$ cat src/rtl/instr_encoder_if.sv
// -----------------------------------------------------------------------------
// instr_encoder_if
// Request and instruction-memory write bus of the instruction encoder.
//   req_valid/req_ready   : request handshake
//   req_op/rd/rs1/rs2/imm : symbolic instruction fields
//   mem_we/addr/wdata     : one-cycle instruction-memory write
// master = request source / memory side, slave = instr_encoder.
// -----------------------------------------------------------------------------
interface instr_encoder_if #(
   parameter int ADDR_W = 8
);
   logic              req_valid;
   logic              req_ready;
   logic [5:0]        req_op;
   logic [4:0]        req_rd;
   logic [4:0]        req_rs1;
   logic [4:0]        req_rs2;
   logic [31:0]       req_imm;
   logic              mem_we;
   logic [ADDR_W-1:0] mem_addr;
   logic [31:0]       mem_wdata;

   modport master (
      output req_valid, req_op, req_rd, req_rs1, req_rs2, req_imm,
      input  req_ready, mem_we, mem_addr, mem_wdata
   );

   modport slave (
      input  req_valid, req_op, req_rd, req_rs1, req_rs2, req_imm,
      output req_ready, mem_we, mem_addr, mem_wdata
   );
endinterface

$ cat src/rtl/instr_encoder.sv
// -----------------------------------------------------------------------------
// instr_encoder
// Packs symbolic instruction requests into RV32I words and writes them
// sequentially into instruction memory (program loader / test generator).
//
// Ports:
//   clock       : rising-edge clock
//   reset       : asynchronous active-low reset
//   start       : rewind to BASE_ADDR, clear count/full/err_sticky, abort request
//   bus         : instr_encoder_if.slave (request handshake + memory write)
//   count       : words written since reset/start (ADDR_W+1 bits)
//   full        : count == 2**ADDR_W
//   err         : one-cycle pulse, request rejected
//   err_sticky  : set by err, cleared by start/reset
//   char_out    : 5-char ASCII mnemonic (only with ENC_MNEMONIC_EN defined)
//
// Optional feature macro: ENC_MNEMONIC_EN
// -----------------------------------------------------------------------------
module instr_encoder #(
   parameter int ADDR_W    = 8,
   parameter int BASE_ADDR = 0
) (
   input  logic            clock,
   input  logic            reset,
   input  logic            start,
   instr_encoder_if.slave  bus,
   output logic [ADDR_W:0] count,
   output logic            full,
   output logic            err,
   output logic            err_sticky
`ifdef ENC_MNEMONIC_EN
   ,
   output logic [39:0]     char_out
`endif
);

   typedef enum logic [1:0] {IDLE, PACK, WRITE} state_t;

   localparam logic [ADDR_W-1:0] BASE = ADDR_W'(BASE_ADDR);
   localparam logic [ADDR_W:0]   CAP  = {1'b1, {ADDR_W{1'b0}}};

   state_t             state_q;
   logic [5:0]         op_q;
   logic [4:0]         rd_q, rs1_q, rs2_q;
   logic signed [31:0] imm_q;
   logic [ADDR_W-1:0]  addr_q;      // address of the next write
   logic [ADDR_W-1:0]  mem_addr_q;
   logic               mem_we_q;
   logic [31:0]        mem_wdata_q;
   logic [ADDR_W:0]    count_q;
   logic               full_q, err_q, err_sticky_q;
   logic               accept;
   logic [31:0]        word_d;
   logic               legal_d;

   function automatic logic [31:0] encode(input logic [5:0] op, input logic [4:0] rd,
                                          input logic [4:0] rs1, input logic [4:0] rs2,
                                          input logic signed [31:0] imm);
      logic [2:0] f3;
      logic [6:0] f7;
      f7 = (op == 6'd2 || op == 6'd8 || op == 6'd19) ? 7'h20 : 7'h00;
      case (op)
         6'd3, 6'd17, 6'd21, 6'd26, 6'd29:        f3 = 3'd1;
         6'd4, 6'd12, 6'd22, 6'd27:               f3 = 3'd2;
         6'd5, 6'd13:                             f3 = 3'd3;
         6'd6, 6'd14, 6'd23, 6'd30:               f3 = 3'd4;
         6'd7, 6'd8, 6'd18, 6'd19, 6'd24, 6'd31:  f3 = 3'd5;
         6'd9, 6'd15, 6'd32:                      f3 = 3'd6;
         6'd10, 6'd16, 6'd33:                     f3 = 3'd7;
         default:                                 f3 = 3'd0;
      endcase
      if (op == 6'd0 || op > 6'd37) encode = 32'h0000_0000;
      else if (op <= 6'd10) encode = {f7, rs2, rs1, f3, rd, 7'h33};
      else if (op <= 6'd16) encode = {imm[11:0], rs1, f3, rd, 7'h13};
      else if (op <= 6'd19) encode = {f7, imm[4:0], rs1, f3, rd, 7'h13};
      else if (op <= 6'd24) encode = {imm[11:0], rs1, f3, rd, 7'h03};
      else if (op <= 6'd27) encode = {imm[11:5], rs2, rs1, f3, imm[4:0], 7'h23};
      else if (op <= 6'd33) encode = {imm[12], imm[10:5], rs2, rs1, f3, imm[4:1], imm[11], 7'h63};
      else if (op == 6'd34) encode = {imm[20], imm[10:1], imm[11], imm[19:12], rd, 7'h6F};
      else if (op == 6'd35) encode = {imm[11:0], rs1, f3, rd, 7'h67};
      else if (op == 6'd36) encode = {imm[31:12], rd, 7'h37};
      else                  encode = {imm[31:12], rd, 7'h17};
   endfunction

   // Only the immediate is range-checked; register fields always fit.
   function automatic logic is_legal(input logic [5:0] op, input logic signed [31:0] imm);
      if (op <= 6'd10)
         is_legal = 1'b1;
      else if (op <= 6'd16 || (op >= 6'd20 && op <= 6'd27) || op == 6'd35)
         is_legal = (imm >= -32'sd2048) && (imm <= 32'sd2047);
      else if (op <= 6'd19)
         is_legal = (imm >= 32'sd0) && (imm <= 32'sd31);
      else if (op <= 6'd33)
         is_legal = (imm >= -32'sd4096) && (imm <= 32'sd4094) && !imm[0];
      else if (op == 6'd34)
         is_legal = (imm >= -32'sd1048576) && (imm <= 32'sd1048574) && !imm[0];
      else if (op <= 6'd37)
         is_legal = (imm[11:0] == 12'h000);
      else
         is_legal = 1'b0;
   endfunction

`ifdef ENC_MNEMONIC_EN
   function automatic logic [39:0] mnemonic(input logic [5:0] op);
      case (op)
         6'd0:  mnemonic = "NOP  ";  6'd1:  mnemonic = "ADD  ";  6'd2:  mnemonic = "SUB  ";
         6'd3:  mnemonic = "SLL  ";  6'd4:  mnemonic = "SLT  ";  6'd5:  mnemonic = "SLTU ";
         6'd6:  mnemonic = "XOR  ";  6'd7:  mnemonic = "SRL  ";  6'd8:  mnemonic = "SRA  ";
         6'd9:  mnemonic = "OR   ";  6'd10: mnemonic = "AND  ";  6'd11: mnemonic = "ADDI ";
         6'd12: mnemonic = "SLTI ";  6'd13: mnemonic = "SLTIU";  6'd14: mnemonic = "XORI ";
         6'd15: mnemonic = "ORI  ";  6'd16: mnemonic = "ANDI ";  6'd17: mnemonic = "SLLI ";
         6'd18: mnemonic = "SRLI ";  6'd19: mnemonic = "SRAI ";  6'd20: mnemonic = "LB   ";
         6'd21: mnemonic = "LH   ";  6'd22: mnemonic = "LW   ";  6'd23: mnemonic = "LBU  ";
         6'd24: mnemonic = "LHU  ";  6'd25: mnemonic = "SB   ";  6'd26: mnemonic = "SH   ";
         6'd27: mnemonic = "SW   ";  6'd28: mnemonic = "BEQ  ";  6'd29: mnemonic = "BNE  ";
         6'd30: mnemonic = "BLT  ";  6'd31: mnemonic = "BGE  ";  6'd32: mnemonic = "BLTU ";
         6'd33: mnemonic = "BGEU ";  6'd34: mnemonic = "JAL  ";  6'd35: mnemonic = "JALR ";
         6'd36: mnemonic = "LUI  ";  6'd37: mnemonic = "AUIPC";
         default: mnemonic = "XXXXX";
      endcase
   endfunction
`endif

   // start masks ready combinationally so a simultaneous request is never taken.
   assign bus.req_ready = (state_q == IDLE) && !full_q && !start;
   assign accept        = bus.req_valid && bus.req_ready;
   assign word_d        = encode(op_q, rd_q, rs1_q, rs2_q, imm_q);
   assign legal_d       = is_legal(op_q, imm_q);

   // accept -> fields captured for PACK
   always_ff @(posedge clock) begin
      if (accept) begin
         op_q  <= bus.req_op;
         rd_q  <= bus.req_rd;
         rs1_q <= bus.req_rs1;
         rs2_q <= bus.req_rs2;
         imm_q <= bus.req_imm;
      end
   end

   // PACK -> registered write strobe / error pulse
   always_ff @(posedge clock or negedge reset) begin
      if (!reset) begin
         state_q      <= IDLE;
         mem_we_q     <= 1'b0;
         mem_addr_q   <= BASE;
         mem_wdata_q  <= 32'h0000_0000;
         addr_q       <= BASE;
         count_q      <= '0;
         full_q       <= 1'b0;
         err_q        <= 1'b0;
         err_sticky_q <= 1'b0;
`ifdef ENC_MNEMONIC_EN
         char_out     <= "XXXXX";
`endif
      end else if (start) begin
         state_q      <= IDLE;
         mem_we_q     <= 1'b0;
         addr_q       <= BASE;
         count_q      <= '0;
         full_q       <= 1'b0;
         err_q        <= 1'b0;
         err_sticky_q <= 1'b0;
      end else begin
         mem_we_q <= 1'b0;
         err_q    <= 1'b0;
         case (state_q)
            IDLE:  if (accept) state_q <= PACK;
            PACK: begin
               if (legal_d) begin
                  state_q     <= WRITE;
                  mem_we_q    <= 1'b1;
                  mem_addr_q  <= addr_q;
                  mem_wdata_q <= word_d;
                  addr_q      <= addr_q + ADDR_W'(1);   // wraps naturally at 2**ADDR_W
                  count_q     <= count_q + (ADDR_W+1)'(1);
                  full_q      <= (count_q + (ADDR_W+1)'(1)) == CAP;
`ifdef ENC_MNEMONIC_EN
                  char_out    <= mnemonic(op_q);
`endif
               end else begin
                  state_q      <= IDLE;
                  err_q        <= 1'b1;
                  err_sticky_q <= 1'b1;
`ifdef ENC_MNEMONIC_EN
                  char_out     <= "XXXXX";
`endif
               end
            end
            WRITE:   state_q <= IDLE;
            default: state_q <= IDLE;
         endcase
      end
   end

   assign bus.mem_we    = mem_we_q;
   assign bus.mem_addr  = mem_addr_q;
   assign bus.mem_wdata = mem_wdata_q;
   assign count         = count_q;
   assign full          = full_q;
   assign err           = err_q;
   assign err_sticky    = err_sticky_q;

endmodule

$ cat src/flat_wrapper.sv
// flat-port wrapper written by rule: the top's interface ports become plain ports
module instr_encoder_flat 
#(
   parameter int ADDR_W    = 8,
   parameter int BASE_ADDR = 0
)
  (clock, reset, start, count, full, err, err_sticky, bus_req_valid, bus_req_op, bus_req_rd, bus_req_rs1, bus_req_rs2, bus_req_imm, bus_req_ready, bus_mem_we, bus_mem_addr, bus_mem_wdata);
  instr_encoder_if #(.ADDR_W(ADDR_W)) bus_i ();
  input  logic clock;
  input  logic reset;
  input  logic start;
  output logic [ADDR_W:0] count;
  output logic full;
  output logic err;
  output logic err_sticky;
  input wire logic [$bits(bus_i.req_valid)-1:0] bus_req_valid;
  input wire logic [$bits(bus_i.req_op)-1:0] bus_req_op;
  input wire logic [$bits(bus_i.req_rd)-1:0] bus_req_rd;
  input wire logic [$bits(bus_i.req_rs1)-1:0] bus_req_rs1;
  input wire logic [$bits(bus_i.req_rs2)-1:0] bus_req_rs2;
  input wire logic [$bits(bus_i.req_imm)-1:0] bus_req_imm;
  output wire logic [$bits(bus_i.req_ready)-1:0] bus_req_ready;
  output wire logic [$bits(bus_i.mem_we)-1:0] bus_mem_we;
  output wire logic [$bits(bus_i.mem_addr)-1:0] bus_mem_addr;
  output wire logic [$bits(bus_i.mem_wdata)-1:0] bus_mem_wdata;
  assign bus_i.req_valid = bus_req_valid;
  assign bus_i.req_op = bus_req_op;
  assign bus_i.req_rd = bus_req_rd;
  assign bus_i.req_rs1 = bus_req_rs1;
  assign bus_i.req_rs2 = bus_req_rs2;
  assign bus_i.req_imm = bus_req_imm;
  assign bus_req_ready = bus_i.req_ready;
  assign bus_mem_we = bus_i.mem_we;
  assign bus_mem_addr = bus_i.mem_addr;
  assign bus_mem_wdata = bus_i.mem_wdata;
  instr_encoder #(.ADDR_W(ADDR_W), .BASE_ADDR(BASE_ADDR)) u_core (.clock(clock), .reset(reset), .start(start), .bus(bus_i), .count(count), .full(full), .err(err), .err_sticky(err_sticky));
endmodule
$ cat config.mk
export PLATFORM = ihp-sg13g2
export DESIGN_NAME = instr_encoder_flat
export DESIGN_NICKNAME = d
export VERILOG_FILES = /design/src/rtl/instr_encoder_if.sv /design/src/rtl/instr_encoder.sv /design/src/flat_wrapper.sv
export SDC_FILE = /design/constraint.sdc
export NUM_CORES = 1
export LEC_CHECK = 0
export ABC_AREA = 1
export BUFFER_PORTS_ARGS = -buffer_cell sg13g2_buf_2
export CORE_MARGIN = 35
export CORE_UTILIZATION = 61
export CTS_BUF_LIST = sg13g2_buf_16
export DETAILED_ROUTE_END_ITERATION = 16
export PLACE_DENSITY = 0.84
export SLEW_MARGIN = 20
export SYNTH_ARGS = -nofsm -noshare
export SYNTH_HDL_FRONTEND = slang
export SYNTH_SLANG_ARGS = --single-unit
$ cat constraint.sdc
create_clock -name clock -period 3.4 [get_ports clock]
set_clock_uncertainty 0.05 [all_clocks]
set_input_delay 0.68 -clock clock [delete_from_list [all_inputs] [get_ports clock]]
set_output_delay 0.68 -clock clock [all_outputs]
set_load 0.05 [all_outputs]
# Word-level counts from Yosys, hierarchy flattened
# Memory sizes are Yosys's and may differ from the RTL's. A register that Yosys moved wholly into a read port is not among the register bits.
# Cells that the tools add are included.
# word_totals
inputBits,57
ff_bits,116
romBits,192
out_inout_bits,54
word_cells,111
mem_count,1
# classes
n_eq_ne,10
n_lt_le_gt_ge,17
muxes,40
bitwise_logic,1
n_reduce_logical,26
addsub,2
# mem_list
memory,words,word_bits,rd,rd_clocked_by_memory_dff,write_ports,line_no,text
(name not given),64,3,1,1,0,instr_encoder.sv:62,case (op)
# ops
cell,n
32-bit two-way mux,9
32-bit by 1-bit greater-or-equal comparator with 1-bit output (second input constant),1
32-bit by 12-bit greater-or-equal comparator with 1-bit output (second input constant),1
32-bit by 13-bit greater-or-equal comparator with 1-bit output (second input constant),1
32-bit by 21-bit greater-or-equal comparator with 1-bit output (second input constant),1
32-bit by 12-bit <= comparator with 1-bit output (second input constant),1
32-bit by 13-bit <= comparator with 1-bit output (second input constant),1
32-bit by 21-bit <= comparator with 1-bit output (second input constant),1
32-bit by 6-bit <= comparator with 1-bit output (second input constant),1
9-bit two-way mux,3
6-bit by 5-bit <= comparator with 1-bit output (second input constant),4
8-bit two-way mux,3
6-bit == test (second input constant),3
1-bit two-way mux,18
6-bit two-way mux,3
6-bit <= comparator (second input constant),2
12-bit zero test,1
1-bit logical AND,10
9-bit by 1-bit adder with 9-bit output (second input constant),1
9-bit == test (second input constant),1
8-bit by 1-bit adder with 8-bit output (second input constant),1
6-bit by 2-bit == test with 1-bit output (second input constant),1
6-bit by 4-bit == test with 1-bit output (second input constant),1
6-bit by 5-bit == test with 1-bit output (second input constant),1
other kinds (16),26

# Depth between registers and ports, before layout
# Gate-level depths: netlist of run 1.
# logic_depth
ltp_word,11
ltp_mapped,20
ltp_nobuf,17

# Worst setup path after synthesis of run 1
# No wires, ideal clock.
# synth_path
path_type,in2reg
from,input start
to,register with a tool-made name
required_time_ns,3.227
setup_ns,0.123
arrival_time_ns,1.967
path_buffers,1
cell_stages,10
slack_ns,1.260
cell_sequence,nor4_2 -> nand2_2 -> buf_4 -> o21ai_1 -> nor2_1 -> a21oi_1 -> nor2_1 -> nor3_1 -> o21ai_1 -> nand2_1
# synth_lines
item,line_no,text
"start, declared",flat_wrapper.sv:11,input logic start;

# Final worst setup path of run 1
# layout_path
from,register u_core.op_q[1]
to,"register u_core.mem_addr_q[4], in the netlist u_core.bus.mem_addr[4]"
# layout_between
elab_chain_cells,8
# layout_lines
item,line_no,text
"start, declared",instr_encoder.sv:43,logic [5:0] op_q;
"start signal, assigned",instr_encoder.sv:133,op_q <= bus.req_op;
6-bit <= comparator,instr_encoder.sv:97,else if (op <= 6'd37)
1-bit two-way mux,instr_encoder.sv:97,
1-bit two-way mux,instr_encoder.sv:95,else if (op == 6'd34)
1-bit two-way mux,instr_encoder.sv:93,else if (op <= 6'd33)
1-bit two-way mux,instr_encoder.sv:91,else if (op <= 6'd19)
1-bit two-way mux,instr_encoder.sv:89,else if (op <= 6'd16 || (op >= 6'd20 && op <= 6'd27) || op == 6'd35)
1-bit two-way mux (*),instr_encoder.sv:87,if (op <= 6'd10)
3-bit AND reduction (no source line) (*),--,
"end signal, assigned",instr_encoder.sv:173,mem_addr_q <= addr_q;
"end, declared",instr_encoder.sv:47,logic [ADDR_W-1:0] mem_addr_q;
# Every way passes the cells marked *; elsewhere a longest branch is shown, timed or not.
# A chain may end at the register's enable or synchronous reset.

==> results of run 1 <==
==> routing by layer <==
layer	track usage, %	wire [µm]	up-vias	share of wire [%]
Metal1	-	-	2841	-
Metal2	22.57	14640	2663	53
Metal3	12.70	11350	262	41
Metal4	0.1747	1503	4	5.5
Metal5	0	12	-	0.044
==> cell families (layout without fill, tap and decap cells) <==
family                    count (synthesis)  in the layout  share of synthesized area (%)
and+or+nand+nor                         332            332                          23.66
AOI/OAI and AO/OA                       125            125                          10.64
DFF                                     118            118                          51.92
buffers and inverters                   112            293                          8.165
muxes                                    22             22                          3.586
xor gates and xnor gates                 15             15                          1.956
other                                     1             56                        0.06519
==> cell type report <==
| cell class | count | area share (%) |
|---|---|---|
| flip-flops and latches | 118 | 39.36 |
| inverters | 77 | 3.039 |
| clock buffers | 49 | 15.13 |
| clock inverters | 10 | 0.3706 |
| multi-input cells | 494 | 30.21 |
| repair buffers | 157 | 9.118 |
| tie cells | 56 | 2.767 |
==> final timing paths <==
check | slack (ns) | endpoint | cells after the start | startpoint
max reg2reg | 1.26 | u_core.bus.mem_addr[4] | 15 | u_core.op_q[1]
min in group asynchronous | 0.56 | u_core.addr_q[2] | 1 | reset
max in group asynchronous | 2.00 | u_core.count[5] | 4 | reset
min | 0.24 | u_core.bus.mem_addr[4] | 2 | u_core.bus.mem_addr[4]
max | 1.26 | u_core.bus.mem_addr[4] | 15 | u_core.op_q[1]
min reg2reg | 0.24 | u_core.bus.mem_addr[4] | 2 | u_core.bus.mem_addr[4]
==> sequential cells by signal (all words and copies together) (netlist names), named ones only <==
signal and cells:
u_core.rd_q 5, u_core.op_q 6, u_core.rs1_q 5, u_core.bus.mem_addr 8
u_core.imm_q 32, u_core.addr_q 8, u_core.rs2_q 5, u_core.bus.mem_wdata 31
u_core.err 1, u_core.state_q 2, u_core.err_sticky 1, u_core.count 9
u_core.full 1, u_core.bus.mem_we 1
==> report_power, final <==
part           internal [mW]  switching, mW
clock network           2.09          0.697
registers               2.20          0.118
logic                  0.266          0.611
==> worst register-to-register path, delay by kind of cell (launching register included) <==
family	cells	stage delay, ns
flip-flops	1	0.23
AND/OR/NAND/NOR	7	0.67
AO/OA/AOI/OAI	3	0.32
buffers and inverters	5	0.74
==> synthesized netlist by cell type, types with 2 or more instances <==
library cell  count  area [µm²]
nand2_1         162        1176
dfrbpq_1        118        5781
nor2_1           75       544.3
inv_1            70       381.0
o21ai_1          63       571.5
a21oi_1          44       399.2
nand3_1          43       390.1
mux2_1           22       399.2
buf_1            19       137.9
nor3_1           14       127.0
xnor2_1          12       174.2
a22oi_1          10       108.5
buf_4             9       130.6
nand2b_1          9       81.65
nand2_2           8       87.09
nor2_2            8       87.09
a21o_1            6       76.20
inv_2             5       36.29
buf_8             4       94.35
nor2b_1           4       36.29
and2_1            3       27.22
nand4_1           3       32.66
xor2_1            3       43.55
a21oi_2           2       29.03
buf_16            2       90.72
==> results.py, run 1 <==
metrics = {
    "status": {
        "outcome": "finished with violations",
        "violations": "fanout limit",
    },
    "clock_network": {
        "clkTransAtPathRegs_ns": 0.02,
        "post_cts.repair.setup_buffers": 0,
        "cts_buffers": 49,
        "cts_tree": "done",
        "hold_buffers": 0,
        "htree_levels": 5,
        "cts.path.max_buffers": 3,
        "clockRootBuffer": "buf_16",
        "cts_resized": 0,
        "clock_latency_ns": 0.29,
        "cts.sinks": 118,
    },
    "sta": {
        "fin_ws_ns": 1.257,
        "whs_ns": 0.2392,
        "slew_headroom_pct": 86.48,
        "fmax_ghz": 0.4667,
        "period_minus_slack_ns": 2.143,
        "worstMarginPinSlew_ns": 0.3391,
        "setup_viol": 0,
        "finalSetupTns_ns": 0,
        "finalHoldViolCount": 0,
        "drv_fanout": 1,
        "rsz0062_at_grt": "false",
        "maxSlewViolCount": 0,
        "fin_crit_sh_pct": 63.03,
    },
    "finish": {
        "fill_cells": 591,
        "seqCellArea_um2": 5781,
        "fin_nets": 1010,
        "drive_gt1_share_pct": 19.25,
        "n_antenna_cell": 0,
        "stdcell_area_um2": 14690,
        "final_common_cell": "nand2_1",
        "area_growth_syn_to_layout_pct": 31.91,
        "multi_input_area_um2": 4436,
        "mostFrequentLayoutCells": "nand2_1, dfrbpq_1, buf_2",
        "final_cells": 961,
        "utilization_pct": 84.72,
    },
    "floorplanning": {
        "rows": 34,
        "die_h_um": 205.1,
        "die_x_um": 205.1,
        "fp.coreArea_um2": 17330,
        "ios": 111,
        "nWellTaps": 0,
        "initial_core_util_pct": 64.22,
        "dieArea_um2": 42060,
    },
    "worst_setup_path": {
        "critPathLaunchType": "flop",
        "path_delay_family": "buffers and inverters",
        "required_ns": 3.50,
        "path_common_cell": "buf_1",
        "slowest_delay_ns": 0.23,
        "critical_path_class": "flop to flop",
        "critPathMaxFanout": 8,
        "arrival_ns": 2.24,
        "cp_slowest_cell": "dfrbpq_1",
        "cp_num_buf_inv": 5,
        "crit_chain": "inv_1 > nand2_1 > nor2_1 > a21oi_1 > inv_1 > nor3_1 > nor2_1 > a21oi_1 > nand2_2 > nand2_2 > buf_1 > buf_1 > buf_1 > nand2_1 > o21ai_1",
        "endpoint_kind": "flop",
    },
    "placed_design": {
        "dp_hpwl_mm": 19.48,
        "routabilityCongestion": 0.5350,
        "numPortBuffers": 110,
        "dpl-instance-area_um2": 12410,
        "dp_slack_ns": 1.114,
        "dp.cells": 902,
    },
    "logic_synthesis": {
        "ys_warn_count": 1,
        "syn_avg_cell_area_um2": 15.36,
        "ys.flop_type": "dfrbpq_1",
        "ys_ff_latch": 118,
        "synth.distinct_cells": 32,
        "syn_inst": 725,
        "synth_area_um2": 11130,
        "ys_seq_area_share_pct": 51.92,
    },
    "global_routing": {
        "grt_pass1_vias": 5637,
        "grt_usage_pct": 8.601,
        "grt_overflow": 0,
        "grt_start_max_net_pins": 17,
        "antenna_found_initial": 0,
        "grt_first_pass_wirelength_mm": 41.34,
    },
    "job": {
        "drv_cap": 0,
    },
    "route": {
        "drt_iter0_drc": 538,
        "drt_first_pass_iters": 5,
        "ant_nets": 0,
        "vias_per_cell": 6.004,
        "drc": 0,
        "wl_mm": 27.51,
        "wl_per_cell_um": 28.62,
        "vias": 5770,
    },
    "power": {
        "p_per_area_nw_per_um2": 407.2,
        "peakVddDrop_v": 0.006424,
        "total_leakage_power_nw": 306.1,
        "fin_total_pwr_mw": 5.980,
    },
    "hold_path": {
        "hp-class": "flop to flop",
    },
}
No activity file was read; power rests on OpenSTA's default activity.
==> run 2, diff against run 1 <==
- CORE_UTILIZATION: 61 -> 57
- PLACE_DENSITY: 0.84 -> 0.79
- clock period: 3.4 -> 2.2 ns (I/O delays scaled with it)
==> run 2 against run 1 <==
The run still ends with fanout limit unresolved. Global-route usage is 0.84 points lower. Flip-flop and latch count stayed put. Utilization is 7.4 points lower. Critical path type unchanged.
==> results.py, run 2 (same netlist as run 1, synthesis figures left out) <==
metrics = {
    "route": {
        "ant_nets": 0,
        "vias_per_cell": 5.854,
        "drt_iter0_drc": 405,
        "vias": 5626,
        "wl_per_cell_um": 27.40,
        "wl_mm": 26.34,
        "drt_first_pass_iters": 5,
        "drc": 0,
    },
    "finish": {
        "final_common_cell": "nand2_1",
        "utilization_pct": 77.30,
        "fin_nets": 1010,
        "regMostFlops": "u_core.imm_q",
        "fill_cells": 756,
        "final_cells": 961,
        "n_antenna_cell": 0,
        "drive_gt1_share_pct": 19.67,
        "area_growth_syn_to_layout_pct": 31.98,
        "largest_register_ffs": 32,
        "mostFrequentLayoutCells": "nand2_1, dfrbpq_1, buf_2",
    },
    "floorplanning": {
        "die_x_um": 209.8,
        "rows": 36,
        "dieArea_um2": 44000,
        "ios": 111,
        "nWellTaps": 0,
        "die_h_um": 209.8,
        "initial_core_util_pct": 58.57,
        "fp.coreArea_um2": 19010,
    },
    "sta": {
        "finalSetupTns_ns": 0,
        "period_minus_slack_ns": 1.958,
        "finalHoldViolCount": 0,
        "fin_ws_ns": 0.2423,
        "setup_viol": 0,
        "drv_fanout": 1,
        "worstMarginPinSlew_ns": 0.3859,
        "whs_ns": 0.2358,
        "rsz0062_at_grt": "false",
        "slew_headroom_pct": 84.61,
        "fin_crit_sh_pct": 88.98,
        "fmax_ghz": 0.5108,
        "maxSlewViolCount": 0,
    },
    "worst_setup_path": {
        "crit_chain": "nor2_2 > nand2_2 > nor4_1 > nand2_1 > nor2_1 > nor2_2 > nor2_2 > nand2_1 > nand2_1 > nand2_2 > nand2_2 > nand2_2 > buf_1 > buf_1 > o21ai_1",
        "critical_path_class": "flop to flop",
        "arrival_ns": 2.05,
        "worstRegToRegCells": 15,
        "slowest_delay_ns": 0.22,
        "endpoint_kind": "flop",
        "r2r_start": "u_core.op_q[3]",
        "cp_slowest_cell": "dfrbpq_1",
        "cp_num_cells": 15,
        "r2r-end": "u_core.bus.mem_wdata[8]",
        "required_ns": 2.29,
        "critical_path.startpoint": "u_core.op_q[3]",
        "r2r_slack_ns": 0.24,
        "path_common_cell": "nand2_2",
        "critPathMaxFanout": 7,
        "cp-endpoint": "u_core.bus.mem_wdata[8]",
        "critPathLaunchType": "flop",
        "cp_num_buf_inv": 2,
        "path_delay_family": "simple AND/OR/NAND/NOR gates",
    },
    "clock_network": {
        "cts.sinks": 118,
        "post_cts.repair.setup_buffers": 0,
        "clock_latency_ns": 0.28,
        "htree_levels": 5,
        "cts.path.max_buffers": 3,
        "clockRootBuffer": "buf_16",
        "cts_buffers": 49,
        "clkTransAtPathRegs_ns": 0.02,
        "cts_resized": 0,
        "cts_tree": "done",
        "hold_buffers": 0,
    },
    "power": {
        "peakVddDrop_v": 0.01271,
        "total_leakage_power_nw": 401.7,
        "p_per_area_nw_per_um2": 624.3,
    },
    "status": {
        "violations": "fanout limit",
        "outcome": "finished with violations",
    },
    "placed_design": {
        "dp_hpwl_mm": 20.08,
        "numPortBuffers": 110,
        "dp.cells": 902,
        "dp_slack_ns": 0.2225,
        "routabilityCongestion": 0.5429,
    },
    "global_routing": {
        "antenna_found_initial": 0,
        "grt_pass1_vias": 5619,
        "grt_first_pass_wirelength_mm": 39.41,
        "grt_overflow": 0,
        "grt_start_max_net_pins": 17,
        "grt_usage_pct": 7.765,
    },
    "hold_path": {
        "hp-class": "flop to flop",
    },
    "job": {
        "drv_cap": 0,
    },
}
==> run 2: changes by cell type in the layout (fill, tap and decap cells not counted) <==
| cell | delta |
|---|---|
| buf_2 | +4 |
| buf_1 | -4 |
==> run 2: power breakdown <==
group / switching (mW) / internal, mW / total, mW
registers: 0.175 / 3.39 / 3.57
clock network: 1.02 / 3.23 / 4.25
logic: 0.936 / 0.412 / 1.35
==> run 2: area by class of cell <==
| cell class | instances | area, µm² | area share, % |
|---|---|---|---|
| clock buffers | 49 | 2223 | 15.13 |
| clock inverters | 10 | 54.43 | 0.3705 |
| multi-input cells | 494 | 4436 | 30.19 |
| flip-flops and latches | 118 | 5781 | 39.34 |
| repair buffers | 157 | 1346 | 9.163 |
| tie cells | 56 | 406.4 | 2.766 |
| inverters | 77 | 446.3 | 3.038 |
==> run 2: worst min-delay path by stage <==
stage,from,endpoint,slack [ns],cells after the start
floorplan,u_core.rs1_q[0],u_core.rs1_q[0],0.22,2
global placement,u_core.bus.mem_wdata[29],u_core.bus.mem_wdata[29],0.23,2
detailed placement,u_core.bus.mem_wdata[12],u_core.bus.mem_wdata[12],0.23,2
CTS,u_core.bus.mem_wdata[31],u_core.bus.mem_wdata[31],0.24,2
global route,u_core.bus.mem_wdata[10],u_core.bus.mem_wdata[10],0.25,2
finish,u_core.bus.mem_wdata[10],u_core.bus.mem_wdata[10],0.24,2
==> run 2: routing by layer <==
metal	up-vias	global-route usage (%)	wire length, µm
Metal1	2844	-	-
Metal2	2597	20.02	14200
Metal3	185	11.79	11090
Metal4	0	0.1264	1047
Metal5	-	0	0
==> run 2: worst reg2reg max path: stages (launching register included) <==
cell and delay, ns:
dfrbpq_1 0.22, nor2_2 0.14, nand2_2 0.10, nor4_1 0.15, nand2_1 0.09, nor2_1 0.11, nor2_2 0.07, nor2_2 0.05
nand2_1 0.05, nand2_1 0.05, nand2_2 0.06, nand2_2 0.05, nand2_2 0.13, buf_1 0.18, buf_1 0.17, o21ai_1 0.14
==> run 2: per-stage QoR <==
stage,power (mW),area [µm²]
4_1_cts,9.195,14690
3_5_place_dp,4.911,12420
3_3_place_gp,4.862,12420
2_1_floorplan,4.469,11530
6_report,9.173,14690
5_1_grt,9.446,14690
==> run 3, diff against run 2 <==
- ABC_AREA: 1 -> default
==> run 3 against run 2 <==
The run still ends with fanout limit unresolved. Fmax down 7.6%. Non-clock buffer count up 9. Utilization grew 0.76 points. Count of clock-buffer cells in the layout did not move. Hold slack better by 0.028 ns. Flip-flop and latch count did not move. Via count down 8.5%. Wire length decreased by 3.0%. Total power is 4.3% higher. Clock power about the same. Synthesized area hardly changed. Largest power group unchanged. Highest routed layer is now Metal5.
==> results.py, run 3 <==
metrics = {
    "logic_synthesis": {
        "ys_ff_latch": 118,
        "synth_top_area_share_pct": 51.98,
        "synth_most_common_cell": "dfrbpq_1",
        "syn_avg_cell_area_um2": 19.04,
        "syn_inst": 584,
        "ys.flop_type": "dfrbpq_1",
        "synth_area_um2": 11120,
        "synth.distinct_cells": 37,
        "synthTopCellsByCount": "dfrbpq_1, mux2_1, nand2_1",
        "synth_top_area_cell": "dfrbpq_1",
        "ys_warn_count": 1,
        "ys_seq_area_share_pct": 51.98,
        "yosys-top-cells-area": "dfrbpq_1, mux2_1, a21oi_1",
    },
    "job": {
        "drv_cap": 0,
    },
    "sta": {
        "fin_ws_ns": 0.08174,
        "finalHoldViolCount": 0,
        "maxSlewViolCount": 0,
        "rsz0062_at_grt": "false",
        "worstMarginPinSlew_ns": 0.3444,
        "setup_viol": 0,
        "fmax_ghz": 0.4721,
        "period_minus_slack_ns": 2.118,
        "fin_crit_sh_pct": 96.28,
        "whs_ns": 0.2635,
        "finalSetupTns_ns": 0,
        "slew_headroom_pct": 86.27,
        "drv_fanout": 1,
    },
    "clock_network": {
        "cts_resized": 0,
        "cts.path.max_buffers": 3,
        "cts.sinks": 118,
        "htree_levels": 5,
        "clkTransAtPathRegs_ns": 0.02,
        "post_cts.repair.setup_buffers": 0,
        "cts_tree": "done",
        "clock_latency_ns": 0.28,
        "clockRootBuffer": "buf_16",
        "cts_buffers": 49,
        "hold_buffers": 0,
    },
    "finish": {
        "regMostFlops": "u_core.imm_q",
        "largest_register_ffs": 32,
        "final_common_cell": "dfrbpq_1",
        "fin_nets": 867,
        "mostFrequentLayoutCells": "dfrbpq_1, buf_2, mux2_1",
        "final_cells": 818,
        "drive_gt1_share_pct": 22.13,
        "n_antenna_cell": 0,
        "fill_cells": 719,
        "utilization_pct": 78.06,
        "area_growth_syn_to_layout_pct": 32.94,
        "stdcell_area_um2": 14790,
    },
    "global_routing": {
        "grt_usage_pct": 7.586,
        "grt_pass1_vias": 5136,
        "grt_start_max_net_pins": 17,
        "grt_first_pass_wirelength_mm": 38.44,
        "grt_overflow": 0,
        "antenna_found_initial": 0,
    },
    "route": {
        "drt_first_pass_iters": 4,
        "wl_mm": 25.55,
        "ant_nets": 0,
        "drt_iter0_drc": 404,
        "vias_per_cell": 6.295,
        "drc": 0,
        "wl_per_cell_um": 31.23,
        "vias": 5149,
    },
    "placed_design": {
        "dpl-instance-area_um2": 12510,
        "dp_hpwl_mm": 19.09,
        "numPortBuffers": 110,
        "dp_slack_ns": 0.2303,
        "dp.cells": 759,
        "routabilityCongestion": 0.5543,
    },
    "worst_setup_path": {
        "critPathLaunchType": "flop",
        "crit_chain": "nand4_1 > nor3_2 > a22oi_1 > o21ai_1 > nand4_1 > a21oi_2 > buf_8 > buf_1 > mux2_1",
        "arrival_ns": 2.22,
        "cp_num_buf_inv": 2,
        "path_delay_family": "simple AND/OR/NAND/NOR gates",
        "required_ns": 2.31,
        "path_common_cell": "nand4_1",
        "cp_slowest_cell": "nand4_1",
        "critical_path_class": "flop to flop",
        "critPathMaxFanout": 8,
        "slowest_delay_ns": 0.29,
        "endpoint_kind": "flop",
    },
    "power": {
        "total_leakage_power_nw": 400.0,
        "peakVddDrop_v": 0.008663,
        "fin_total_pwr_mw": 9.566,
        "p_per_area_nw_per_um2": 647.0,
    },
    "floorplanning": {
        "dieArea_um2": 43970,
        "ios": 111,
        "die_x_um": 209.7,
        "fp.coreArea_um2": 18940,
        "die_h_um": 209.7,
        "initial_core_util_pct": 58.72,
        "rows": 36,
        "nWellTaps": 0,
    },
    "status": {
        "outcome": "finished with violations",
        "violations": "fanout limit",
    },
    "hold_path": {
        "hp-class": "flop to flop",
    },
}
run 3: cell types whose count changed after synthesis, moves of 12 or more:
cell     before  now
inv_1        70   14
xnor2_1      12    0
nor2b_1       4   18
nand3_1      43   11
o21ai_1      63   25
buf_2         1   17
mux2_1       22  110
nor2_1       75   40
nand2_1     162   50
run 3: power breakdown:
group          internal (mW)  switching [mW]
clock network           3.23            1.03
logic                  0.591           0.983
registers               3.49           0.238
total                   7.31            2.25
run 3: kinds of logic (layout without fill, tap and decap cells):
group,Yosys count,after routing,synth area share (%)
xor gates and xnor gates,1,1,0.1305
other,1,56,0.06526
and+or+nand+nor,194,194,16.02
muxes,111,111,18.29
AOI/OAI and AO/OA,98,98,8.706
DFF,118,118,51.98
buffers and inverters,61,240,4.813
run 3: worst register-to-register path, delay by kind of cell (launching register included):
| family | cells | stage delay [ns] |
|---|---|---|
| mux | 1 | 0.23 |
| simple gates | 3 | 0.70 |
| buf+inv | 2 | 0.34 |
| compound gates | 3 | 0.44 |
| flops | 1 | 0.22 |
run 3: worst paths after layout:
kind | startpoint | to | slack [ns] | depth (start not counted)
max | u_core.imm_q[25] | u_core.bus.mem_addr[2] | 0.08 | 9
min | u_core.bus.mem_wdata[13] | u_core.bus.mem_wdata[13] | 0.26 | 1
max reg2reg | u_core.imm_q[25] | u_core.bus.mem_addr[2] | 0.08 | 9
min reg2reg | u_core.bus.mem_wdata[13] | u_core.bus.mem_wdata[13] | 0.26 | 1
max in group asynchronous | reset | u_core.bus.mem_wdata[16] | 1.23 | 4
min in group asynchronous | reset | u_core.bus.mem_addr[2] | 0.34 | 1
run 3: per-layer routing:
layer   track usage (%)  vias to the layer above  wire length, µm
Metal5                0                        -                4
Metal4           0.1944                        4              953
Metal3            12.02                      185            11360
Metal2            18.86                     2405            13230
Metal1                -                     2555                -
run 3: area by class of cell:
cell class / count / area [µm²] / share of cell area [%]
Tie cell: 56 / 406.4 / 2.749
Multi-Input combinational cell: 404 / 4799 / 32.46
Sequential cell: 118 / 5781 / 39.10
Timing Repair Buffer: 166 / 1439 / 9.731
Clock inverter: 10 / 54.43 / 0.3681
Clock buffer: 49 / 2223 / 15.03
Inverter: 15 / 83.46 / 0.5645
